## config.mk

```make
export PLATFORM = ihp-sg13g2
export DESIGN_NAME = right_shifter_seq
export DESIGN_NICKNAME = d
export VERILOG_FILES = /design/src/rtl/right_shifter_seq.sv
export SDC_FILE = /design/constraint.sdc
export NUM_CORES = 1
export LEC_CHECK = 0
export BUFFER_PORTS_ARGS = -buffer_cell sg13g2_buf_2
export CAP_MARGIN = 40
export CORE_MARGIN = 30
export CORE_UTILIZATION = 62
export DETAILED_ROUTE_END_ITERATION = 6
export GPL_ROUTABILITY_DRIVEN = 0
export PLACE_DENSITY = 0.94
export SYNTH_ARGS = -nofsm -noshare
export SYNTH_HDL_FRONTEND = slang
export SYNTH_SLANG_ARGS = --single-unit
```

## constraint.sdc

```tcl
create_clock -name clk -period 1.9 [get_ports clk]
set_input_delay 0.19 -clock clk [delete_from_list [all_inputs] [get_ports clk]]
set_output_delay 0.19 -clock clk [all_outputs]
set_load 0.02 [all_outputs]
```

## src/rtl/right_shifter_seq.sv

```systemverilog
// Multi-cycle right shifter for ASR/ROR: shifts by sc[1:0], then sc[3:2]*4, then sc[4]*16,
// one stage per cycle, using the run/stall handshake shared with the multiplier and divider.
module right_shifter_seq #(
  parameter bit BYPASS_ZERO = 1'b1
) (
  input  logic        clk,
  input  logic        rst,
  input  logic        run,
  input  logic        md,
  input  logic [31:0] x,
  input  logic [4:0]  sc,
  output logic        stall,
  output logic [31:0] y
);

  typedef enum logic [2:0] {IDLE, S1, S2, S3, DONE} state_t;

  state_t      state;
  state_t      state_next;
  logic [31:0] t;
  logic [4:0]  c;
  logic        m;
  logic        zero_bypass;

  // Fill comes from the operand itself for a rotate, from the sign bit for ASR.
  function automatic logic [31:0] shr(input logic [31:0] v, input logic [4:0] amt,
                                      input logic rot);
    logic [63:0] w;
    w = {(rot ? v : {32{v[31]}}), v} >> amt;
    return w[31:0];
  endfunction

  assign zero_bypass = BYPASS_ZERO && (sc == 5'd0);

  always_ff @(posedge clk or negedge rst) begin
    if (!rst) begin
      state <= IDLE;
    end else begin
      state <= state_next;
    end
  end

  always_comb begin
    state_next = state;
    case (state)
      IDLE:    if (run) state_next = zero_bypass ? DONE : S1;
      S1:      state_next = run ? S2 : IDLE;
      S2:      state_next = run ? S3 : IDLE;
      S3:      state_next = run ? DONE : IDLE;
      DONE:    if (!run) state_next = IDLE;
      default: state_next = IDLE;
    endcase
  end

  always_comb begin
    stall = rst & run & (state != DONE);
  end

  // Dropping run mid-flight leaves y untouched; the partial t is simply abandoned.
  always_ff @(posedge clk or negedge rst) begin
    if (!rst) begin
      t <= '0;
      c <= '0;
      m <= 1'b0;
      y <= '0;
    end else begin
      case (state)
        IDLE: begin
          if (run) begin
            t <= x;
            c <= sc;
            m <= md;
            if (zero_bypass) y <= x;
          end
        end
        S1: if (run) t <= shr(t, {3'b000, c[1:0]}, m);
        S2: if (run) t <= shr(t, {1'b0, c[3:2], 2'b00}, m);
        S3: if (run) y <= shr(t, {c[4], 4'b0000}, m);
        default: ;
      endcase
    end
  end

endmodule

```

==> results.py, run 1 <==
metrics = {
    "drt": {
        "viasPerCell": 7.68,
        "antenna_left": 0,
        "first_pass_iters": 5,
        "wl_mm": 33.8,
        "detail_route.wl_per_cell_um": 34.9,
        "vias": 7427,
        "metal2_length_mm": 12.7,
        "drcViolationCount": 0,
        "wl_metal3_mm": 14.3,
        "metal4WireLength_mm": 6.12,
        "drt_iter0_drc": 985,
    },
    "placed_design": {
        "pre_cts_ws_ns": 0.210,
        "dp_hpwl_mm": 26.3,
        "numPortBuffers": 73,
    },
    "synthesis": {
        "avgSynthCellArea_um2": 13.4,
        "synth-main-ff-cell": "dfrbpq_1",
        "synth_commonest_cells": "o21ai_1 (109), nand2_1 (93), a21oi_1 (86), dfrbpq_1 (73), nor2_1 (63)",
        "synth_nets": 873,
        "yosysTopAreaCell": "dfrbpq_1",
        "synth_top_area_share": 0.321,
        "synth.area.top_cells": "dfrbpq_1 (32%), mux2_1 (9.1%), o21ai_1 (8.9%)",
        "synthCells": 832,
        "yosysSeqAreaShare": 0.321,
        "synth.distinct_cells": 33,
        "syn_area_mm2": 0.0111,
        "post-synth-top-count-cell": "o21ai_1",
        "ys_ff_latch": 73,
        "yosysWarnings": 1,
    },
    "clock_network": {
        "numCtsBuffers": 17,
        "holdBufCountCts": 0,
        "clk_latency_ns": 0.34,
        "cts_max_path_buffers": 2,
        "clk_pin_slew_ns": 0.04,
        "cts_tree": "built",
        "postCtsSetupBuffers": 0,
        "h-tree-depth": 4,
        "root_buffer": "buf_4",
        "cts.sinks": 73,
        "cts_resized": 0,
    },
    "finish": {
        "areaGrowthSynthToFinish_pct": 10.8,
        "fin_util": 0.699,
        "drive_above_1_share": 0.124,
        "num-fill-cells": 812,
        "num_antenna_cells": 0,
        "nets": 1003,
    },
    "global_routing": {
        "antenna_found_initial": 0,
        "grt_pass1_wl_mm": 49.5,
        "grt_max_degree": 17,
        "grt_usage": 0.119,
        "grt-ovfl-total": 0,
        "grt_pass1_vias": 6877,
    },
    "critical_path": {
        "critical_path_class": "reg -> reg",
        "worstReg2RegEnd": "t[31]$_DFFE_PN0P_",
        "critPathCaptureType": "register",
        "cp-start-kind": "register",
        "r2r_cells": 8,
        "rr_startpoint": "state[0]$_DFFE_PN0P_",
        "critPathArrivalTime_ns": 1.98,
        "rrSetupSlack_ns": 0.14,
        "cp_max_fo": 8,
        "cp.required_ns": 2.12,
    },
    "die": {
        "fp.coreArea_mm2": 0.0177,
        "num_rows": 35,
        "die_x_um": 194,
        "io_pins": 74,
        "die_area_mm2": 0.0377,
        "taps": 0,
        "die_h_um": 194,
        "start_util": 0.631,
    },
    "power_and_ir_drop": {
        "total_power_mw": 7.45,
        "ir_drop_uv": 10300,
        "power_density_mw_per_mm2": 604,
        "p_leak_nw": 417,
    },
    "run_status": {
        "status": "finished with violations",
        "failed_checks": "fanout limit",
    },
    "timing": {
        "holdWs_ns": 0.0135,
        "drv_slew": 0,
        "finalSetupTns_ns": 0,
        "post-route-period-util": 0.927,
        "fin_crit_ns": 1.76,
        "clock_skew_ns": 0.00755,
        "finalHoldViolCount": 0,
        "setup_ws_ns": 0.139,
        "drv_fanout": 1,
        "setup_viol": 0,
        "rsz0062_at_grt": "false",
        "max_slew_margin": 0.793,
        "fmax_mhz": 568,
        "worst_pin_slew_ns": 0.518,
    },
    "hold_path": {
        "worstHoldPathCells": 3,
        "min-delay-start": "md",
        "min_to": "m$_DFFE_PN0P_",
        "hold_class": "in -> reg",
    },
    "flow_run": {
        "maxCapViolCount": 0,
    },
}
## stage by stage
stage          std cells  area, um^2
6_report             967       12300
5_1_grt              967       12300
4_1_cts              967       12300
3_5_place_dp         943       11900
3_3_place_gp         940       11900
2_1_floorplan        832       11100
## registers in the layout, summed over array words and instances, names as in the netlist
name and cells:
y 32, state 3, m 1, t 32, c 5
## layer usage
| metal | global-route usage | part of all wire |
|---|---|---|
| Metal2 | 0.272 | 0.38 |
| Metal3 | 0.183 | 0.42 |
| Metal4 | 0.0323 | 0.18 |
| Metal5 | 0.00123 | 0.019 |
## power breakdown
part           total (mW)  internal, mW  switching (mW)
combinational        3.05          1.21            1.84
sequential           3.28          2.81           0.477
clock                1.12         0.646           0.470
## logic make-up after synthesis
group,Yosys count,share of synthesized area
AO/OA/AOI/OAI,281,0.257
buffers and inverters,129,0.100
flip-flops,73,0.321
multiplexers,60,0.105
AND/OR/NAND/NOR,289,0.216
## critical path: stages (launching register included)
cell	delay [ns]
dfrbpq_1	0.23
nand2b_2	0.18
buf_1	0.16
o21ai_1	0.22
buf_2	0.22
buf_1	0.21
mux2_1	0.23
a21oi_1	0.09
o21ai_1	0.10
## cell type report
cell class / count / area, um^2 / share of cell area
Multi-Input combinational cell: 630 / 6440 / 0.522
Sequential cell: 73 / 3580 / 0.290
Timing Repair Buffer: 212 / 1740 / 0.141
Clock buffer: 17 / 392 / 0.0317
Inverter: 28 / 152 / 0.0123
Clock inverter: 7 / 38.1 / 0.00309
## cell usage in the layout (no fill, tap or decap), types with 3 or more instances in the layout
master and count:
nand2_1 93, a21o_1 20, nor2b_1 20, mux4_1 4, a22oi_1 31, nor2_1 63
buf_8 17, buf_1 120, inv_1 35, nor2_2 3, nor4_1 5, nand3_1 31
nand2_2 4, a21oi_1 86, dfrbpq_1 73, nand4_1 4, a221oi_1 33, buf_2 87
o21ai_1 109, and2_1 12, nand2b_1 19, nor3_1 21, buf_4 5, or2_1 4
and3_1 4, mux2_1 56
## how the worst max path moves through the flow
| stage | cells past startpoint | to | slack (ns) | from |
|---|---|---|---|---|
| after floorplan | 9 | t[21]$_DFFE_PN0P_ | 0.67 | state[0]$_DFFE_PN0P_ |
| after global placement | 8 | t[27]$_DFFE_PN0P_ | 0.29 | state[0]$_DFFE_PN0P_ |
| after detailed placement | 8 | t[31]$_DFFE_PN0P_ | 0.21 | state[0]$_DFFE_PN0P_ |
| after CTS | 8 | t[31]$_DFFE_PN0P_ | 0.19 | state[0]$_DFFE_PN0P_ |
| after global routing | 8 | t[0]$_DFFE_PN0P_ | 0.04 | state[1]$_DFFE_PN0P_ |
| final | 8 | t[31]$_DFFE_PN0P_ | 0.14 | state[0]$_DFFE_PN0P_ |
Note: power is estimated with default switching activity, not from simulation.
==> run 2: changes to the inputs <==
- RECOVER_POWER: not set -> 25
==> results.py, run 2 (synthesis results as in run 1) <==
metrics = {
    "drt": {
        "antenna_left": 0,
        "vias": 7459,
        "wl_metal3_mm": 14.3,
        "wl_mm": 33.8,
        "first_pass_iters": 5,
        "detail_route.wl_per_cell_um": 34.9,
        "metal2_length_mm": 12.7,
        "drcViolationCount": 0,
        "metal4WireLength_mm": 6.11,
        "viasPerCell": 7.71,
        "drt_iter0_drc": 965,
    },
    "flow_run": {
        "maxCapViolCount": 0,
    },
    "critical_path": {
        "cp.required_ns": 2.12,
        "cp_max_fo": 8,
        "critPathLaunch": "state[0]$_DFFE_PN0P_",
        "critPathArrivalTime_ns": 1.98,
        "path_cells": "nand2b_2 -> buf_1 -> o21ai_1 -> buf_2 -> buf_1 -> mux2_1 -> a21oi_1 -> o21ai_1",
        "path_buf_inv": 3,
        "cp_slowest_cell": "dfrbpq_1",
        "slowest_delay_ns": 0.23,
        "crit_family": "buffers and inverters",
        "rr_startpoint": "state[0]$_DFFE_PN0P_",
        "critPathCaptureType": "register",
        "cp-start-kind": "register",
        "critical_path_class": "reg -> reg",
    },
    "timing": {
        "clock_skew_ns": 0.00752,
        "setup_viol": 0,
        "finalHoldViolCount": 0,
        "fin_crit_ns": 1.76,
        "max_slew_margin": 0.792,
        "fmax_mhz": 569,
        "drv_fanout": 1,
        "post-route-period-util": 0.926,
        "drv_slew": 0,
        "holdWs_ns": 0.0132,
        "worst_pin_slew_ns": 0.521,
        "rsz0062_at_grt": "false",
        "finalSetupTns_ns": 0,
    },
    "finish": {
        "top_regs": "t x32, y x32, c x5",
        "num_antenna_cells": 0,
        "nets": 1003,
        "multi_input_area_mm2": 0.00644,
        "areaGrowthSynthToFinish_pct": 10.8,
        "num-fill-cells": 812,
        "mostFrequentLayoutCells": "buf_1 (122), o21ai_1 (109), nand2_1 (93)",
        "fin_cells": 967,
        "final_common_cell": "buf_1",
        "regArea_mm2": 0.00358,
        "drive_above_1_share": 0.122,
    },
    "run_status": {
        "failed_checks": "fanout limit",
        "status": "finished with violations",
    },
    "global_routing": {
        "antenna_found_initial": 0,
        "grt_pass1_wl_mm": 49.5,
        "grt_max_degree": 17,
        "grt_pass1_vias": 6877,
        "grt_usage": 0.119,
        "grt-ovfl-total": 0,
    },
    "power_and_ir_drop": {
        "p_leak_nw": 416,
        "power_density_mw_per_mm2": 604,
        "ir_drop_uv": 10300,
    },
    "clock_network": {
        "root_buffer": "buf_4",
        "cts.sinks": 73,
        "h-tree-depth": 4,
        "cts_max_path_buffers": 2,
        "holdBufCountCts": 0,
        "cts_resized": 0,
        "cts_tree": "built",
        "clk_latency_ns": 0.34,
        "numCtsBuffers": 17,
        "postCtsSetupBuffers": 0,
        "clk_pin_slew_ns": 0.04,
    },
    "die": {
        "num_rows": 35,
        "die_area_mm2": 0.0377,
        "die_h_um": 194,
        "taps": 0,
        "start_util": 0.631,
        "io_pins": 74,
        "fp.coreArea_mm2": 0.0177,
        "die_x_um": 194,
    },
    "hold_path": {
        "min-delay-start": "md",
        "hold_class": "in -> reg",
    },
    "placed_design": {
        "dp_hpwl_mm": 26.3,
        "placedCellCount": 943,
        "numPortBuffers": 73,
    },
}
run 2: cell count changes in the layout (fill, tap and decap cells not counted):
cell and delta:
buf_1 +2, buf_2 -2
run 2: routing by layer:
metal,GRT usage,part of all wire,vias to the layer above
Metal1,-,-,3263
Metal3,0.183,0.42,825
Metal4,0.0323,0.18,79
Metal2,0.272,0.38,3292
Metal5,0.00123,0.020,-
run 2: where the power goes:
part	switching (mW)	total [mW]	internal (mW)
clock	0.471	1.12	0.646
combinational	1.84	3.05	1.21
sequential	0.477	3.28	2.81
total	2.79	7.45	4.66
run 2: worst paths after layout:
path | end | slack (ns) | depth (start not counted)
setup reg to reg | t[31]$_DFFE_PN0P_ | 0.14 | 8
hold reg to reg | y[3]$_DFFE_PN0P_ | 0.28 | 2
max in group asynchronous | y[23]$_DFFE_PN0P_ | 1.14 | 3
hold / removal | m$_DFFE_PN0P_ | 0.01 | 3
min in group asynchronous | t[4]$_DFFE_PN0P_ | 0.19 | 1
setup / recovery | t[31]$_DFFE_PN0P_ | 0.14 | 8
run 2: final cells by class:
type / instances / area share
Multi-Input combinational cell: 630 / 0.522
Clock buffer: 17 / 0.0318
Sequential cell: 73 / 0.290
Inverter: 28 / 0.0123
Timing Repair Buffer: 212 / 0.141
Clock inverter: 7 / 0.00309
run 2: worst min-delay path, delay by kind of cell:
kind	cells	cell delay, ns
buffers and inverters	1	0.06
AO/OA/AOI/OAI	1	0.04
AND/OR/NAND/NOR	1	0.03
run 2: through the flow:
step	cell area [um^2]	worst slack [ns]	power [mW]	util
after floorplan	11100	0.669	5.17	-
after global placement	11900	0.286	6.10	0.674
after detailed placement	11900	0.210	6.18	0.675
after CTS	12300	0.193	7.32	0.699
after global routing	12300	0.0414	7.72	0.699
final	12300	0.141	7.45	0.699
==> run 3: changes to the inputs <==
- CORE_UTILIZATION: 62 -> 40
- PLACE_DENSITY: 0.94 -> 0.68
==> results.py, run 3 (synthesis results as in run 1) <==
metrics = {
    "run_status": {
        "status": "finished with violations",
        "failed_checks": "fanout limit",
    },
    "drt": {
        "antenna_left": 0,
        "drt_iter0_drc": 656,
        "vias": 7063,
        "drcViolationCount": 0,
        "first_pass_iters": 5,
        "viasPerCell": 7.27,
        "detail_route.wl_per_cell_um": 36.5,
        "metal2_length_mm": 14.0,
        "wl_metal3_mm": 16.5,
        "metal4WireLength_mm": 4.62,
        "wl_mm": 35.5,
    },
    "die": {
        "fp.coreArea_mm2": 0.0277,
        "die_h_um": 227,
        "num_rows": 44,
        "io_pins": 74,
        "die_x_um": 227,
        "die_area_mm2": 0.0515,
        "start_util": 0.402,
        "taps": 0,
    },
    "hold_path": {
        "min-delay-start": "md",
        "hold_class": "in -> reg",
        "worstHoldPathCells": 3,
        "min_to": "m$_DFFE_PN0P_",
    },
    "critical_path": {
        "critPathArrivalTime_ns": 1.88,
        "path_cells": "nand2b_2 -> o21ai_1 -> buf_2 -> buf_1 -> mux2_1 -> mux2_1 -> nand2_1 -> a22oi_1",
        "cp_max_fo": 8,
        "cp-start-kind": "register",
        "critPathCaptureType": "register",
        "cp_slowest_cell": "o21ai_1",
        "critical_path_class": "reg -> reg",
        "cp.required_ns": 2.07,
        "slowest_delay_ns": 0.32,
        "rr_startpoint": "state[0]$_DFFE_PN0P_",
        "crit_top_cell": "mux2_1",
        "worstReg2RegEnd": "t[22]$_DFFE_PN0P_",
        "rrSetupSlack_ns": 0.19,
        "r2r_cells": 8,
    },
    "placed_design": {
        "numPortBuffers": 73,
        "dp_hpwl_mm": 28.6,
        "placed_area_mm2": 0.0119,
        "pre_cts_ws_ns": 0.254,
    },
    "timing": {
        "drv_slew": 0,
        "finalHoldViolCount": 0,
        "worst_pin_slew_ns": 0.518,
        "drv_fanout": 1,
        "setup_ws_ns": 0.193,
        "post-route-period-util": 0.898,
        "fin_crit_ns": 1.71,
        "fmax_mhz": 586,
        "rsz0062_at_grt": "false",
        "max_slew_margin": 0.793,
        "setup_viol": 0,
        "finalSetupTns_ns": 0,
        "clock_skew_ns": 0.0126,
    },
    "clock_network": {
        "cts_tree": "built",
        "cts.sinks": 73,
        "h-tree-depth": 4,
        "cts_resized": 0,
        "clk_latency_ns": 0.30,
        "numCtsBuffers": 17,
        "holdBufCountCts": 0,
        "clk_pin_slew_ns": 0.03,
        "root_buffer": "buf_8",
        "postCtsSetupBuffers": 0,
        "cts_max_path_buffers": 2,
    },
    "finish": {
        "num_antenna_cells": 0,
        "mostFrequentLayoutCells": "buf_1 (134), o21ai_1 (109), nand2_1 (93)",
        "fin_util": 0.458,
        "stdcell_area_mm2": 0.0127,
        "final_common_cell": "buf_1",
        "top_regs": "t x32, y x32, c x5",
        "areaGrowthSynthToFinish_pct": 14.0,
        "drive_above_1_share": 0.113,
        "nets": 1007,
    },
    "power_and_ir_drop": {
        "ir_drop_uv": 9510,
        "p_leak_nw": 1000,
        "power_density_mw_per_mm2": 643,
    },
    "global_routing": {
        "grt-ovfl-total": 0,
        "grt_pass1_wl_mm": 51.4,
        "grt_usage": 0.0905,
        "grt_pass1_vias": 6741,
        "grt_max_degree": 17,
        "antenna_found_initial": 0,
    },
    "flow_run": {
        "maxCapViolCount": 0,
    },
}
[run 3: worst max path at each step]
stage	from	end	slack, ns	cells past startpoint
4_1_cts	state[0]$_DFFE_PN0P_	t[22]$_DFFE_PN0P_	0.25	8
2_1_floorplan	state[0]$_DFFE_PN0P_	t[21]$_DFFE_PN0P_	0.67	9
3_5_place_dp	state[0]$_DFFE_PN0P_	t[22]$_DFFE_PN0P_	0.25	8
3_3_place_gp	state[0]$_DFFE_PN0P_	t[22]$_DFFE_PN0P_	0.32	8
5_1_grt	state[0]$_DFFE_PN0P_	t[22]$_DFFE_PN0P_	0.10	8
6_report	state[0]$_DFFE_PN0P_	t[22]$_DFFE_PN0P_	0.19	8
[run 3: critical path: cells and delay by family (launching register included)]
kind	cells	cell delay, ns
AO/OA/AOI/OAI	2	0.36
buffers and inverters	2	0.41
flip-flops	1	0.23
multiplexers	2	0.33
AND/OR/NAND/NOR	2	0.25
[run 3: layout make-up]
type,count,area (um^2)
fillers,1702,15000
repair buffers,216,1740
inverters,28,152
clock inverters,7,38.1
flip-flops and latches,73,3580
clock buffers,17,749
multi-input cells,630,6440
[run 3: metal layers]
| metal | part of all wire | up-vias | track usage |
|---|---|---|---|
| Metal1 | - | 3264 | - |
| Metal2 | 0.39 | 3192 | 0.208 |
| Metal3 | 0.46 | 552 | 0.150 |
| Metal4 | 0.13 | 55 | 0.0117 |
| Metal5 | 0.011 | - | 0 |
[run 3: power breakdown]
group	total [mW]	internal [mW]	switching, mW
logic	3.02	1.21	1.82
clock network	1.84	1.27	0.571
registers	3.30	2.81	0.490
total	8.16	5.29	2.88
[run 3: metrics by stage]
| step | hold WS (ns) | power [mW] | cells |
|---|---|---|---|
| after global routing | 0.0612 | 8.51 | 971 |
| final | 0.0521 | 8.16 | 971 |
| after detailed placement | 0.275 | 6.24 | 947 |
| after floorplan | 0.286 | 5.17 | 832 |
| after CTS | 0.0464 | 8.09 | 971 |
| after global placement | 0.272 | 6.23 | 946 |
